==> config.mk <==
export PLATFORM = asap7
export DESIGN_NAME = fir_uart_tx
export DESIGN_NICKNAME = d
export VERILOG_FILES = /design/src/rtl/fir_uart_tx.sv
export SDC_FILE = /design/constraint.sdc
export NUM_CORES = 1
export LEC_CHECK = 0
export ABC_AREA = 1
export BUFFER_PORTS_ARGS = -buffer_cell BUFx4_ASAP7_75t_R
export CAP_MARGIN = 0
export CELL_PAD_IN_SITES_DETAIL_PLACEMENT = 1
export CELL_PAD_IN_SITES_GLOBAL_PLACEMENT = 2
export CORE_ASPECT_RATIO = 1.2
export CORE_MARGIN = 1.5
export CORE_UTILIZATION = 35
export CORNER = TC
export CTS_CLUSTER_DIAMETER = 8
export CTS_CLUSTER_SIZE = 20
export DETAILED_ROUTE_END_ITERATION = 10
export PLACE_DENSITY_LB_ADDON = 0.1
export SETUP_SLACK_MARGIN = 5.0
export SKIP_LAST_GASP = 1
export SYNTH_ARGS = -nofsm -noshare
export SYNTH_HDL_FRONTEND = slang
export SYNTH_SLANG_ARGS = --single-unit
==> constraint.sdc <==
# times in ps, capacitances in fF
create_clock -name clk -period 290 [get_ports clk]
set_clock_uncertainty 20 [all_clocks]
set_input_delay 14.5 -clock clk [delete_from_list [all_inputs] [get_ports clk]]
set_output_delay 14.5 -clock clk [all_outputs]
set_load 1 [all_outputs]
==> src/rtl/fir_uart_tx.sv <==
// Buffers FIR output samples in a small circular FIFO and serialises them as
// 8N1 UART frames; consecutive samples go out back-to-back with no idle gap.
module fir_uart_tx #(
    parameter int CLKS_PER_BIT = 16,
    parameter int FIFO_DEPTH   = 4
) (
    input  logic                          clk,
    input  logic                          rst,
    input  logic [7:0]                    sample_in,
    input  logic                          sample_valid,
    input  logic                          clr_ovf,
    output logic                          tx,
    output logic                          busy,
    output logic                          fifo_full,
    output logic [$clog2(FIFO_DEPTH):0]   fifo_count,
    output logic                          overflow
);

    localparam int PTR_W = $clog2(FIFO_DEPTH);
    localparam int CNT_W = PTR_W + 1;
    localparam logic [CNT_W-1:0] FULL_COUNT = CNT_W'(FIFO_DEPTH);
    localparam logic [7:0]       BAUD_LAST  = 8'(CLKS_PER_BIT - 1);

    typedef enum logic [1:0] {
        IDLE,
        START,
        DATA,
        STOP
    } state_t;

    state_t             state;
    state_t             state_next;
    logic [7:0]         mem [FIFO_DEPTH];
    logic [PTR_W-1:0]   wr_ptr;
    logic [PTR_W-1:0]   rd_ptr;
    logic [7:0]         shift_reg;
    logic [7:0]         baud_cnt;
    logic [2:0]         bit_idx;
    logic               push;
    logic               pop;
    logic               drop;
    logic               fifo_empty;
    logic               baud_done;
    logic               tx_next;

    assign fifo_empty = (fifo_count == '0);
    assign fifo_full  = (fifo_count == FULL_COUNT);
    assign baud_done  = (baud_cnt == BAUD_LAST);
    assign busy       = (state != IDLE);

    // A pop in the same cycle frees a slot, so a push into a full FIFO is
    // only dropped when nothing leaves it.
    assign push = sample_valid && (!fifo_full || pop);
    assign drop = sample_valid && fifo_full && !pop;

    always_comb begin
        state_next = state;
        pop        = 1'b0;
        tx_next    = 1'b1;
        case (state)
            IDLE: begin
                tx_next = 1'b1;
                if (!fifo_empty) begin
                    pop        = 1'b1;
                    state_next = START;
                end
            end
            START: begin
                tx_next = 1'b0;
                if (baud_done) begin
                    state_next = DATA;
                end
            end
            DATA: begin
                tx_next = shift_reg[0];
                if (baud_done && (bit_idx == 3'd7)) begin
                    state_next = STOP;
                end
            end
            STOP: begin
                tx_next = 1'b1;
                if (baud_done) begin
                    if (!fifo_empty) begin
                        pop        = 1'b1;
                        state_next = START;
                    end else begin
                        state_next = IDLE;
                    end
                end
            end
            default: begin
                state_next = IDLE;
            end
        endcase
    end

    // tx is registered, so the line follows the state one cycle later; this
    // keeps the output glitch-free and gives the two-edge start latency.
    always_ff @(posedge clk) begin
        if (rst) begin
            state     <= IDLE;
            tx        <= 1'b1;
            baud_cnt  <= '0;
            bit_idx   <= '0;
            shift_reg <= '0;
        end else begin
            state <= state_next;
            tx    <= tx_next;

            if ((state == IDLE) || baud_done) begin
                baud_cnt <= '0;
            end else begin
                baud_cnt <= baud_cnt + 8'd1;
            end

            if (pop) begin
                bit_idx   <= '0;
                shift_reg <= mem[rd_ptr];
            end else if ((state == DATA) && baud_done) begin
                bit_idx   <= bit_idx + 3'd1;
                shift_reg <= {1'b0, shift_reg[7:1]};
            end
        end
    end

    always_ff @(posedge clk) begin
        if (!rst && push) begin
            mem[wr_ptr] <= sample_in;
        end
    end

    always_ff @(posedge clk) begin
        if (rst) begin
            wr_ptr     <= '0;
            rd_ptr     <= '0;
            fifo_count <= '0;
        end else begin
            if (push) begin
                wr_ptr <= wr_ptr + PTR_W'(1);
            end
            if (pop) begin
                rd_ptr <= rd_ptr + PTR_W'(1);
            end
            case ({push, pop})
                2'b10:   fifo_count <= fifo_count + CNT_W'(1);
                2'b01:   fifo_count <= fifo_count - CNT_W'(1);
                default: fifo_count <= fifo_count;
            endcase
        end
    end

    // A drop in the same cycle as a clear leaves the flag set.
    always_ff @(posedge clk) begin
        if (rst) begin
            overflow <= 1'b0;
        end else if (drop) begin
            overflow <= 1'b1;
        end else if (clr_ovf) begin
            overflow <= 1'b0;
        end
    end

endmodule

---- Yosys cells after proc, flatten, opt, wreduce, memory -nomap -nowiden ----
Memory sizes are Yosys's and may differ from the RTL's. A register that Yosys moved wholly into a read port is not among the register bits.
Cells that the tools add are included.
operators by class
  $mul .................................... 0
  multiplexer cells ....................... 19
  add/subtract/negate cells ............... 6
  reductions and logical operators ........ 21
  shift-type cells ........................ 0
  equal/unequal tests ..................... 12
  bitwise logic cells ..................... 0
  magnitude comparators ................... 0
  divide/modulo/power cells ............... 0
operators with widths
  kind                                                  number
  2-to-1 mux 8 bit                                      2
  2-to-1 mux 2 bit                                      6
  adder 8 x 1 -> 8 bit (second input constant)          1
  equality test 8 x 4 -> 1 bit (second input constant)  1
  inequality test 2 bit (second input constant)         4
  one-hot mux 2 bit (4 select lines)                    1
  nonzero test 2 bit                                    4
  2-to-1 mux 1 bit                                      7
  adder 3 x 1 -> 3 bit (second input constant)          2
  equality test 2 bit (second input constant)           3
  equality test 3 bit (second input constant)           2
  logical AND 1 bit                                     6
  one-hot mux 3 bit (2 select lines)                    1
  OR reduction 2 bit                                    3
  adder 2 x 1 -> 2 bit (second input constant)          2
  equality test 2 x 1 -> 1 bit (second input constant)  2
  AND reduction 4 bit                                   1
  zero test 1 bit                                       3
  zero test 3 bit                                       1
  one-hot mux 1 bit (3 select lines)                    1
  subtractor 3 x 1 -> 3 bit (second input constant)     1
  zero test 2 bit                                       1
  logical OR 1 bit                                      2
  one-hot mux 1 bit (2 select lines)                    1
storage, ports and cells
  bits in writable memories ............... 32
  memories kept ........................... 1
  word-level logic and storage cells ...... 68
  bits of input ports ..................... 12
  register bits ........................... 30
  ROM bits ................................ 0
  bits in latches ......................... 0
memory list
  name  words  bits a word  read ports  clocked after Yosys merged registers in  wr ports  line  text
  mem   4      8            1           1                                        1         33    logic [7:0] mem [FIFO_DEPTH];

---- Depth between registers and ports, before layout ----
Gate-level depths: netlist (run 1).
  depth after elaboration ................. 9
  depth in mapped cells ................... 11
  gate-level depth less buffers ........... 10

---- Least setup slack after synthesis (run 1) ----
No wires, ideal clock.
  path kind ............................... reg2reg
  start point ............................. register fifo_count[0]
  end point ............................... memory mem[1][0]
  data arrival time ....................... 278.4 ps
  data required time ...................... 249.5 ps
  path buffers ............................ 1
  setup slack ............................. -29.0 ps
  stages on the path, launching flop included .. 10
  library setup time ...................... 20.5 ps
  cell sequence ........................... DFFHQNx1 -> NAND2x2 -> NOR2x1 -> NOR2x2 -> AOI21x1 -> AOI21x1 -> NAND2x2 -> BUFx2 -> OR3x1 -> NAND2x1
between the ends
  longest elaborated chain between the ends .. 9
  elaborated cells between the ends (all ways) .. 11
  those cells by class .................... 1 x eq/ne; 5 x mux; 5 x reduce/logical
ends and longest elaborated chain
  what                                      line    text
  start, declared                           15      output logic [$clog2(FIFO_DEPTH):0] fifo_count,
  start signal, assigned                    145     2'b10: fifo_count <= fifo_count + CNT_W'(1);
  start signal, assigned                    146     2'b01: fifo_count <= fifo_count - CNT_W'(1);
  start signal, assigned                    147     default: fifo_count <= fifo_count;
  zero test 3 bit                           46      assign fifo_empty = (fifo_count == '0);
  2-to-1 mux 1 bit                          63, 83
  2-to-1 mux 1 bit                          82      if (baud_done) begin
  one-hot mux 1 bit (2 select lines)        60      case (state)
  logical OR 1 bit *                        53      assign push = sample_valid && (!fifo_full || pop);
  logical AND 1 bit *                       53
  logical AND 1 bit *                       127     if (!rst && push) begin
  2-to-1 mux 1 bit *                        127
  2-to-1 mux 1 bit (not written as such) *  128     mem[wr_ptr] <= sample_in;
  end, declared                             33
Every way passes the cells marked *; elsewhere a longest branch is shown, timed or not.

---- Worst setup path in the final report (run 1) ----
  start point ............................. register fifo_count[0]
  end point ............................... memory mem[1][2]
The elaborated chain is that of the path after synthesis.

==> metrics, run 1 <==
share of flip-flops with an asynchronous set or reset=0; Largest register FFs=32; Max Slew Vio Count=0; Slew headroom=0.7474; total track usage=0.05624; Ys Warns=1; final hold violation count=0; ant diodes=0; clk sinks=64; RSZ-0062 raised after global routing=true; failing checks=negative setup slack; pwr dens=21160 mW/mm2; dpl hpwl=703.8 um; Final ANT Viol Nets=0; die height=about 16 um; worst vdd rail ir drop=0.007394 V; Synth cell types=26; mapped cell area=47.39 um2; Die W=13.62 um; largest net degree at the start of global routing=33; crit path max fanout=18; gpl congestion=0.5069; Routed M3 length=459 um; Detailed Route Iter0 Violations=30; H-Tree Depth=3; syn nets=406; final total power=1.253 mW; CP required=320 ps; commonest cells in the netlist=AO21x1 (74), DFFHQNx1 (64), NAND2x1 (55); status=finished with violations; LEAKAGE=55.15 nW; post-synth top area share=0.3938; clk slew on worst S/H paths=21 ps; clock root cell=BUFx4; CTS tree=built; Core Util, Final=0.4504; vias per cell=5.727; Crit. End Element=flip-flop; crit start category=flip-flop; drt first pass iters=2; mean cell area of the mapped netlist=0.1203 um2; Crit Path Category=reg -> reg; synth top area cells=DFFHQNx1 (39%), AO21x1 (14%), NAND2x1 (10%); biggest area consumer among synthesized cells=DFFHQNx1; number of synthesized register bits=64; DRC Markers=0; first-pass GRT wire length=1545 um; initial core utilization=0.3605; Worst Max-Slew Pin Slew=80.83 ps; Max Cap Viol=0; cell count after synthesis=394; period utilization=1.027; M2 wire length=409 um; top_reg_cell synth=DFFHQNx1; fin crit period=297.7 ps; CTS Buf Count=9; later-pin clock latency in the skew report=62 ps; Post-Route WL=935 um; total grt overflow=0; setup ws final=-7.717 ps; area grow syn2layout=24.95%; post-synthesis sequential area ratio=0.3938; vias in the first global route=approximately 3300; share of cells above drive strength 1=0.3140; worst min path class=in -> reg; count leader, synth=AO21x1; number of port buffers=18; via count=3299; maximum buffer depth of the clock tree=2; core area=131.5 um2; Setup Viol. Count Final=30; arrival time of the worst setup path=327 ps; Ports=19; routed wl M4=45 um; nets@finish=491; WL/cell=1.623 um; row count=46; FMAX=between 3000 and 4000 MHz; die area=roughly 210 um2
[placed cells by master, fill, tap and decap left out, types with 2 or more instances in the layout]
cell type	n
NAND2x2	5
OAI21x1	6
AOI21x1	15
OR3x1	35
XNOR2x2	2
BUFx4	27
NOR2x2	5
INVx2	4
AND3x1	17
INVx1	45
XOR2x2	3
BUFx2	28
AO21x1	74
OA21x2	14
NAND3x1	3
BUFx6f	3
DFFHQNx1	64
NOR2x1	17
NAND2x1	53
BUFx3	44
AND2x2	9
[repair_timing]
action,in CTS,in global routing
hold buffers,24,0
gates resized for setup,6,7
hold endpoints to repair,47,0
pin swaps,0,9
setup buffers,2,5
setup endpoints to repair,44,48
[worst max-delay path: stages (launching register included)]
cell      delay, ps
DFFHQNx1         63
NAND2x2          24
NOR2x1           18
NOR2x2           17
AOI21x1          15
AOI21x1          22
NAND2x2          24
BUFx6f           29
OR3x1            33
NAND2x1          14
[logic make-up (layout without fill, tap and decap cells)]
kind of cell / Yosys count / after routing / synth area share
AOI/OAI and AO/OA: 112 / 112 / 0.2295
xor gates and xnor gates: 5 / 5 / 0.01692
buffers and inverters: 67 / 157 / 0.07938
DFF: 64 / 64 / 0.3938
and+or+nand+nor: 146 / 146 / 0.2803
[area by class of cell]
cell class	count	area, um2
Clock buffer	15	1.852
Clock inverter	1	0.07290
Fill cell	883	72.24
Inverter	50	2.318
Multi-Input combinational cell	263	25.37
Sequential cell	64	18.66
Tap cell	92	2.683
Timing Repair Buffer	91	8.252
[power by group]
| group | total [mW] | internal, mW | switching [mW] |
|---|---|---|---|
| Sequential | 0.485 | 0.432 | 0.0522 |
| Combinational | 0.554 | 0.270 | 0.284 |
| Clock | 0.215 | 0.119 | 0.0957 |
| Total | 1.25 | 0.821 | 0.431 |
[through the flow]
step	TNS [ps]	hold WS, ps	cells	setup slack, ps	cell area, um2
detailed placement	-563.2	29.17	529	-17.61	54.41
finish	-144.0	5.705	576	-7.717	59.21
CTS	-117.7	4.106	571	-4.789	58.35
floorplan	-724.9	10.92	394	-21.61	47.68
global placement	-419.3	29.20	529	-13.91	54.41
global route	-523.3	4.027	576	-17.69	59.21
[final timing paths]
check        depth (start not counted)  slack (ps)                        from                    endpoint
min reg2reg                          1          39     bit_idx[1]$_SDFFE_PP0P_     bit_idx[1]$_SDFFE_PP0P_
max reg2reg                          9          -8  fifo_count[0]$_SDFFE_PP0P_         mem[1][2]$_DFFE_PP_
min                                  6           6                sample_valid  fifo_count[2]$_SDFFE_PP0P_
max                                  9          -8  fifo_count[0]$_SDFFE_PP0P_         mem[1][2]$_DFFE_PP_
[layer usage]
metal / up-vias / global-route usage / part of all wire
M1: 1460 / - / -
M2: 1758 / 0.1225 / 0.44
M6: 0 / 0 / 0
M7: - / 0 / 0
M5: 0 / 0.02129 / 0.021
M4: 15 / 0.01499 / 0.048
M3: 66 / 0.1141 / 0.49
(Power assumes the default switching activity.)
==> run 2, diff against run 1 <==
--- a/config.mk
+++ b/config.mk
@@ -5,7 +5,6 @@
 export SDC_FILE = /design/constraint.sdc
 export NUM_CORES = 1
 export LEC_CHECK = 0
-export ABC_AREA = 1
 export BUFFER_PORTS_ARGS = -buffer_cell BUFx4_ASAP7_75t_R
 export CAP_MARGIN = 0
 export CELL_PAD_IN_SITES_DETAIL_PLACEMENT = 1
@@ -18,7 +17,7 @@
 export CTS_CLUSTER_SIZE = 20
 export DETAILED_ROUTE_END_ITERATION = 10
 export PLACE_DENSITY_LB_ADDON = 0.1
-export SETUP_SLACK_MARGIN = 5.0
+export SETUP_SLACK_MARGIN = 20.0
 export SKIP_LAST_GASP = 1
 export SYNTH_ARGS = -nofsm -noshare
 export SYNTH_HDL_FRONTEND = slang
==> run 2 against run 1 <==
Largest power group unchanged. Register-to-register slack worse by 3 ps. Worst setup slack worse by 3.4 ps. Total power down 14%. Synthesized area down 5.8%. Fmax down 1.1%. The flow still finishes with violations (negative setup slack). Routed wire length up 5.1%. Clock power down 17%.
==> metrics, run 2 <==
status=finished with violations; failing checks=negative setup slack; share of flip-flops with an asynchronous set or reset=0; crit path max fanout=3; Post-Layout Cell Count=about 530; FF-to-FF End=bit_idx[2]$_SDFFE_PP0P_; nets@finish=445; Post-Route WL=983 um; cell count after synthesis=349; synth top area cells=DFFHQNx1 (42%), AND3x1 (7.8%), OA211x2 (6.8%); worst r2r path cells=6; syn nets=~360; area grow syn2layout=26.40%; Die W=approximately 13 um; Routed M3 length=510 um; routed wl M4=39 um; fin crit period=301.1 ps; Crit. End Element=flip-flop; WL/cell=between 1.5 and 2 um; most common cell after layout, fill and taps aside=DFFHQNx1; CTS Buf Count=9; WHS Endpoint=overflow$_SDFFE_PP0P_; ant diodes=0; Ports=19; drt first pass iters=3; top_reg_cell synth=DFFHQNx1; row count=45; setup ws final=-11.10 ps; biggest area consumer among synthesized cells=DFFHQNx1; number of port buffers=18; core area=124.7 um2; DRC Markers=0; worst min path class=in -> reg; final total power=between 1 and 1.5 mW; clock root cell=BUFx4; Worst Max-Slew Pin Slew=89.14 ps; die height=15.37 um; Placed Area=slightly above 50 um2; Crit Path Category=reg -> reg; Finished Cell Area=approximately 56 um2; RSZ-0062 raised after global routing=true; Max Slew Vio Count=0; clk sinks=64; initial core utilization=0.3580; share of cells above drive strength 1=0.4498; mean cell area of the mapped netlist=roughly 0.13 um2; Detailed Route Iter0 Violations=69; later-pin clock latency in the skew report=just over 60 ps; commonest cells in the netlist=DFFHQNx1 (64), AND3x1 (40), INVx1 (39); Slew headroom=0.7215; CP required=about 320 ps; Ys Warns=1; worst r2r src=baud_cnt[0]$_SDFF_PP0_; FMAX=between 3000 and 4000 MHz; H-Tree Depth=3; first-pass GRT wire length=1584 um; die area=204.5 um2; via count=roughly 3300; setup TNS=-157.0 ps; clk slew on worst S/H paths=23 ps; gpl congestion=0.4922; Largest register FFs=32; vias in the first global route=around 3300; dpl hpwl=between 600 and 700 um; maximum buffer depth of the clock tree=2; worst vdd rail ir drop=0.007239 V; total track usage=0.06066; Final ANT Viol Nets=0; R2R Setup Slk=-11 ps; count leader, synth=DFFHQNx1; arrival time of the worst setup path=330 ps; largest net degree at the start of global routing=33; Setup Viol. Count Final=35; worst hold path stage count=4; vias per cell=6.182; LEAKAGE=55.29 nW; commonest cells after routing, fill and taps aside=DFFHQNx1 (64), INVx1 (39), AND3x1 (38), BUFx2 (33), AO21x1 (30); CTS tree=built; M2 wire length=~400 um; pwr dens=19180 mW/mm2; crit start category=flip-flop; total grt overflow=0; Hold Path Origin=sample_valid; Max Cap Viol=0; post-synth top area share=0.4182; period utilization=1.038; final hold violation count=0; mapped cell area=44.63 um2; number of synthesized register bits=64; post-synthesis sequential area ratio=0.4182; Placed Instances=472; Min Hold Slack=~2.4 ps; Synth cell types=29
run 2: how the worst max path moves through the flow:
| stage | startpoint | to | slack, ps | cells after the start |
|---|---|---|---|---|
| after floorplan | baud_cnt[0]$_SDFF_PP0_ | mem[0][0]$_DFFE_PP_ | -39 | 8 |
| after detailed placement | baud_cnt[0]$_SDFF_PP0_ | bit_idx[2]$_SDFFE_PP0P_ | -18 | 6 |
| final | baud_cnt[0]$_SDFF_PP0_ | bit_idx[2]$_SDFFE_PP0P_ | -11 | 6 |
| after global placement | baud_cnt[0]$_SDFF_PP0_ | shift_reg[6]$_SDFFE_PP0P_ | -15 | 6 |
| after global routing | baud_cnt[3]$_SDFF_PP0_ | shift_reg[3]$_SDFFE_PP0P_ | -18 | 7 |
| after CTS | baud_cnt[2]$_SDFF_PP0_ | bit_idx[2]$_SDFFE_PP0P_ | -11 | 6 |
run 2: per-stage QoR:
| stage | util | worst slack, ps |
|---|---|---|
| after floorplan | - | -39.15 |
| after global placement | 0.4099 | -14.68 |
| after detailed placement | 0.4099 | -17.77 |
| after CTS | 0.4499 | -11.30 |
| after global routing | 0.4525 | -17.55 |
| final | 0.4525 | -11.10 |
run 2: layout make-up:
cell class,instances,area (um2)
clock inverter,2,0.1458
multi-input combinational,228,23.27
inverter,39,1.706
timing repair buffer,91,8.588
sequential,64,18.66
tap,90,2.624
fill,832,68.25
clock buffer,14,1.414
run 2: logic make-up after synthesis:
family | share of synthesized area
compound gates | 0.2404
xor+xnor | 0.02156
buf+inv | 0.07808
flops | 0.4182
simple gates | 0.2418
run 2: where the power goes:
| group | switching (mW) | internal [mW] | total (mW) |
|---|---|---|---|
| combinational | 0.204 | 0.263 | 0.468 |
| clock | 0.0952 | 0.0838 | 0.179 |
| sequential | 0.0431 | 0.392 | 0.435 |
| total | 0.343 | 0.739 | 1.08 |
run 2: per-layer routing:
layer,share of wire,track usage,up-vias
M1,-,-,1362
M2,0.41,0.1251,1801
M3,0.52,0.1315,79
M4,0.040,0.01345,22
M5,0.026,0.02232,0
M6,0,0,0
M7,0,0,-
run 2: timing repair:
action,in CTS,in global routing
gates resized for setup,14,1
pin swaps,25,2
gates cloned,3,0
hold buffers,31,0
setup buffers,3,3
endpoints found under the setup margin,62,62
endpoints found under the hold margin,39,0
run 2: worst max-delay path, cell delays in order, from the launching register on:
cell	delay, ps
DFFHQNx1	54
OR4x2	50
BUFx3	22
OR5x1	46
OR3x1	36
XOR2x2	35
AND3x2	27
==> run 3, diff against run 2 <==
--- a/config.mk
+++ b/config.mk
@@ -16,7 +16,7 @@
 export CTS_CLUSTER_DIAMETER = 8
 export CTS_CLUSTER_SIZE = 20
 export DETAILED_ROUTE_END_ITERATION = 10
-export PLACE_DENSITY_LB_ADDON = 0.1
+export PLACE_DENSITY = 0.75
 export SETUP_SLACK_MARGIN = 20.0
 export SKIP_LAST_GASP = 1
 export SYNTH_ARGS = -nofsm -noshare
==> run 3 against run 2 <==
The flow still finishes with violations (negative setup slack). Critical path depth is 1 higher. Sequential share of layout area hardly changed. Combinational power is 2% higher. First-iteration DRC count is 17% higher.
==> metrics, run 3 (same netlist as run 2, synthesis figures left out) <==
status=finished with violations; failing checks=negative setup slack; slowest CP cell=DFFHQNx1; via count=~3200; share of cells above drive strength 1=0.4442; clk slew on worst S/H paths=~20 ps; Crit. End Element=flip-flop; Hold Path Origin=rst; WL/cell=1.790 um; most common cell after layout, fill and taps aside=DFFHQNx1; clk sinks=64; Placed Instances=between 400 and 500; worst r2r path cells=7; area grow syn2layout=26.50%; Crit Path Category=reg -> reg; DRC Markers=0; worst vdd rail ir drop=0.006488 V; initial core utilization=0.3580; worst path cell trace=OR4x2 > OR4x1 > OAI21x1 > BUFx6f > BUFx6f > AND3x1 > AO21x2; Final ANT Viol Nets=0; worst r2r src=baud_cnt[1]$_SDFF_PP0_; commonest cells after routing, fill and taps aside=DFFHQNx1 (64), INVx1 (39), AND3x1 (39), BUFx2 (33); crit path max fanout=6; LEAKAGE=55.72 nW; CTS Buf Count=9; dpl hpwl=653.4 um; Placed Area=50.87 um2; total grt overflow=0; maximum buffer depth of the clock tree=2; FF-to-FF End=mem[0][7]$_DFFE_PP_; Stages on worst setup path=7; crit start category=flip-flop; number of port buffers=18; pwr dens=19470 mW/mm2; Setup Viol. Count Final=46; RSZ-0062 raised after global routing=true; worst hold path stage count=5; FMAX=roughly 3300 MHz; worst path bufs/invs=2; largest net degree at the start of global routing=33; vias per cell=approximately 6.1; gpl congestion=0.5014; fin crit period=just over 300 ps; WHS Endpoint=state[0]$_SDFFE_PP0P_; fill cell count=828; Die W=13.31 um; Max Cap Viol=0; row count=45; ant diodes=0; vias in the first global route=3284; R2R Setup Slk=-15 ps; clock root cell=BUFx4; final hold violation count=0; CTS tree=built; CP top delay family=simple AND/OR/NAND/NOR gates; arrival time of the worst setup path=336 ps; Finished Cell Area=56.45 um2; Post-Route WL=947 um; total track usage=0.05861; core area=between 100 and 150 um2; slowest stage delay, CP=about 56 ps; Ports=19; Worst path most repeated cell=BUFx6f; Slew headroom=0.7508; Max Slew Vio Count=0; CP required=321 ps; H-Tree Depth=3; first-pass GRT wire length=~1500 um; die height=approximately 15 um; worst min path class=in -> reg; Largest register FFs=32; Placement Setup Slack=-30.98 ps; Post-Layout Cell Count=roughly 530; later-pin clock latency in the skew report=62 ps; period utilization=1.051; die area=204.5 um2; Detailed Route Iter0 Violations=81; drt first pass iters=4; setup ws final=-14.84 ps; Worst Max-Slew Pin Slew=around 80 ps; nets@finish=448
[run 3: metrics by stage]
stage	total power, mW	setup TNS [ps]	utilization	hold slack [ps]
2_1_floorplan	0.7865	-1486	-	-10.79
3_3_place_gp	0.8690	-903.7	0.4081	19.12
3_5_place_dp	0.8742	-1110	0.4081	20.98
4_1_cts	1.089	-254.7	0.4474	3.028
5_1_grt	1.141	-781.3	0.4529	2.954
6_report	1.099	-308.5	0.4529	4.526
[run 3: worst max path at each step]
stage / startpoint / endpoint
global route: baud_cnt[1]$_SDFF_PP0_ / mem[0][7]$_DFFE_PP_
floorplan: baud_cnt[0]$_SDFF_PP0_ / mem[0][0]$_DFFE_PP_
global placement: baud_cnt[2]$_SDFF_PP0_ / mem[0][3]$_DFFE_PP_
finish: baud_cnt[1]$_SDFF_PP0_ / mem[0][7]$_DFFE_PP_
CTS: baud_cnt[3]$_SDFF_PP0_ / mem[0][7]$_DFFE_PP_
detailed placement: baud_cnt[2]$_SDFF_PP0_ / mem[0][6]$_DFFE_PP_
[run 3: metal layers]
layer,global-route usage,routed length (um)
M7,0,0
M6,0,0
M5,0.01991,24
M4,0.01614,37
M3,0.1253,493
M2,0.1217,392
[run 3: repair_timing]
item | 4_1_cts | 5_1_grt
hold buffers | 32 | 0
gates cloned | 1 | 1
setup endpoints to repair | 63 | 56
hold endpoints to repair | 39 | 0
pin swaps | 11 | 10
setup buffers | 7 | 4
gates resized for setup | 9 | 7
[run 3: layout make-up]
type	count	area (um2)	share of cell area
clock buffers	12	1.443	0.02557
clock inverters	2	0.1458	0.002583
inverters	39	1.706	0.03022
multi-input cells	226	22.82	0.4042
flip-flops and latches	64	18.66	0.3306
well taps	90	2.624	0.04649
repair buffers	96	9.054	0.1604
[run 3: worst reg2reg max path, stage delays in order (launching register included)]
cell and delay, ps:
DFFHQNx1 56, OR4x2 50, OR4x1 46, OAI21x1 30, BUFx6f 29, BUFx6f 21, AND3x1 25, AO21x2 18
[run 3: power breakdown]
part           switching (mW)  internal, mW
registers              0.0426         0.392
logic                   0.211         0.267
clock network          0.0926        0.0934
total                   0.346         0.753
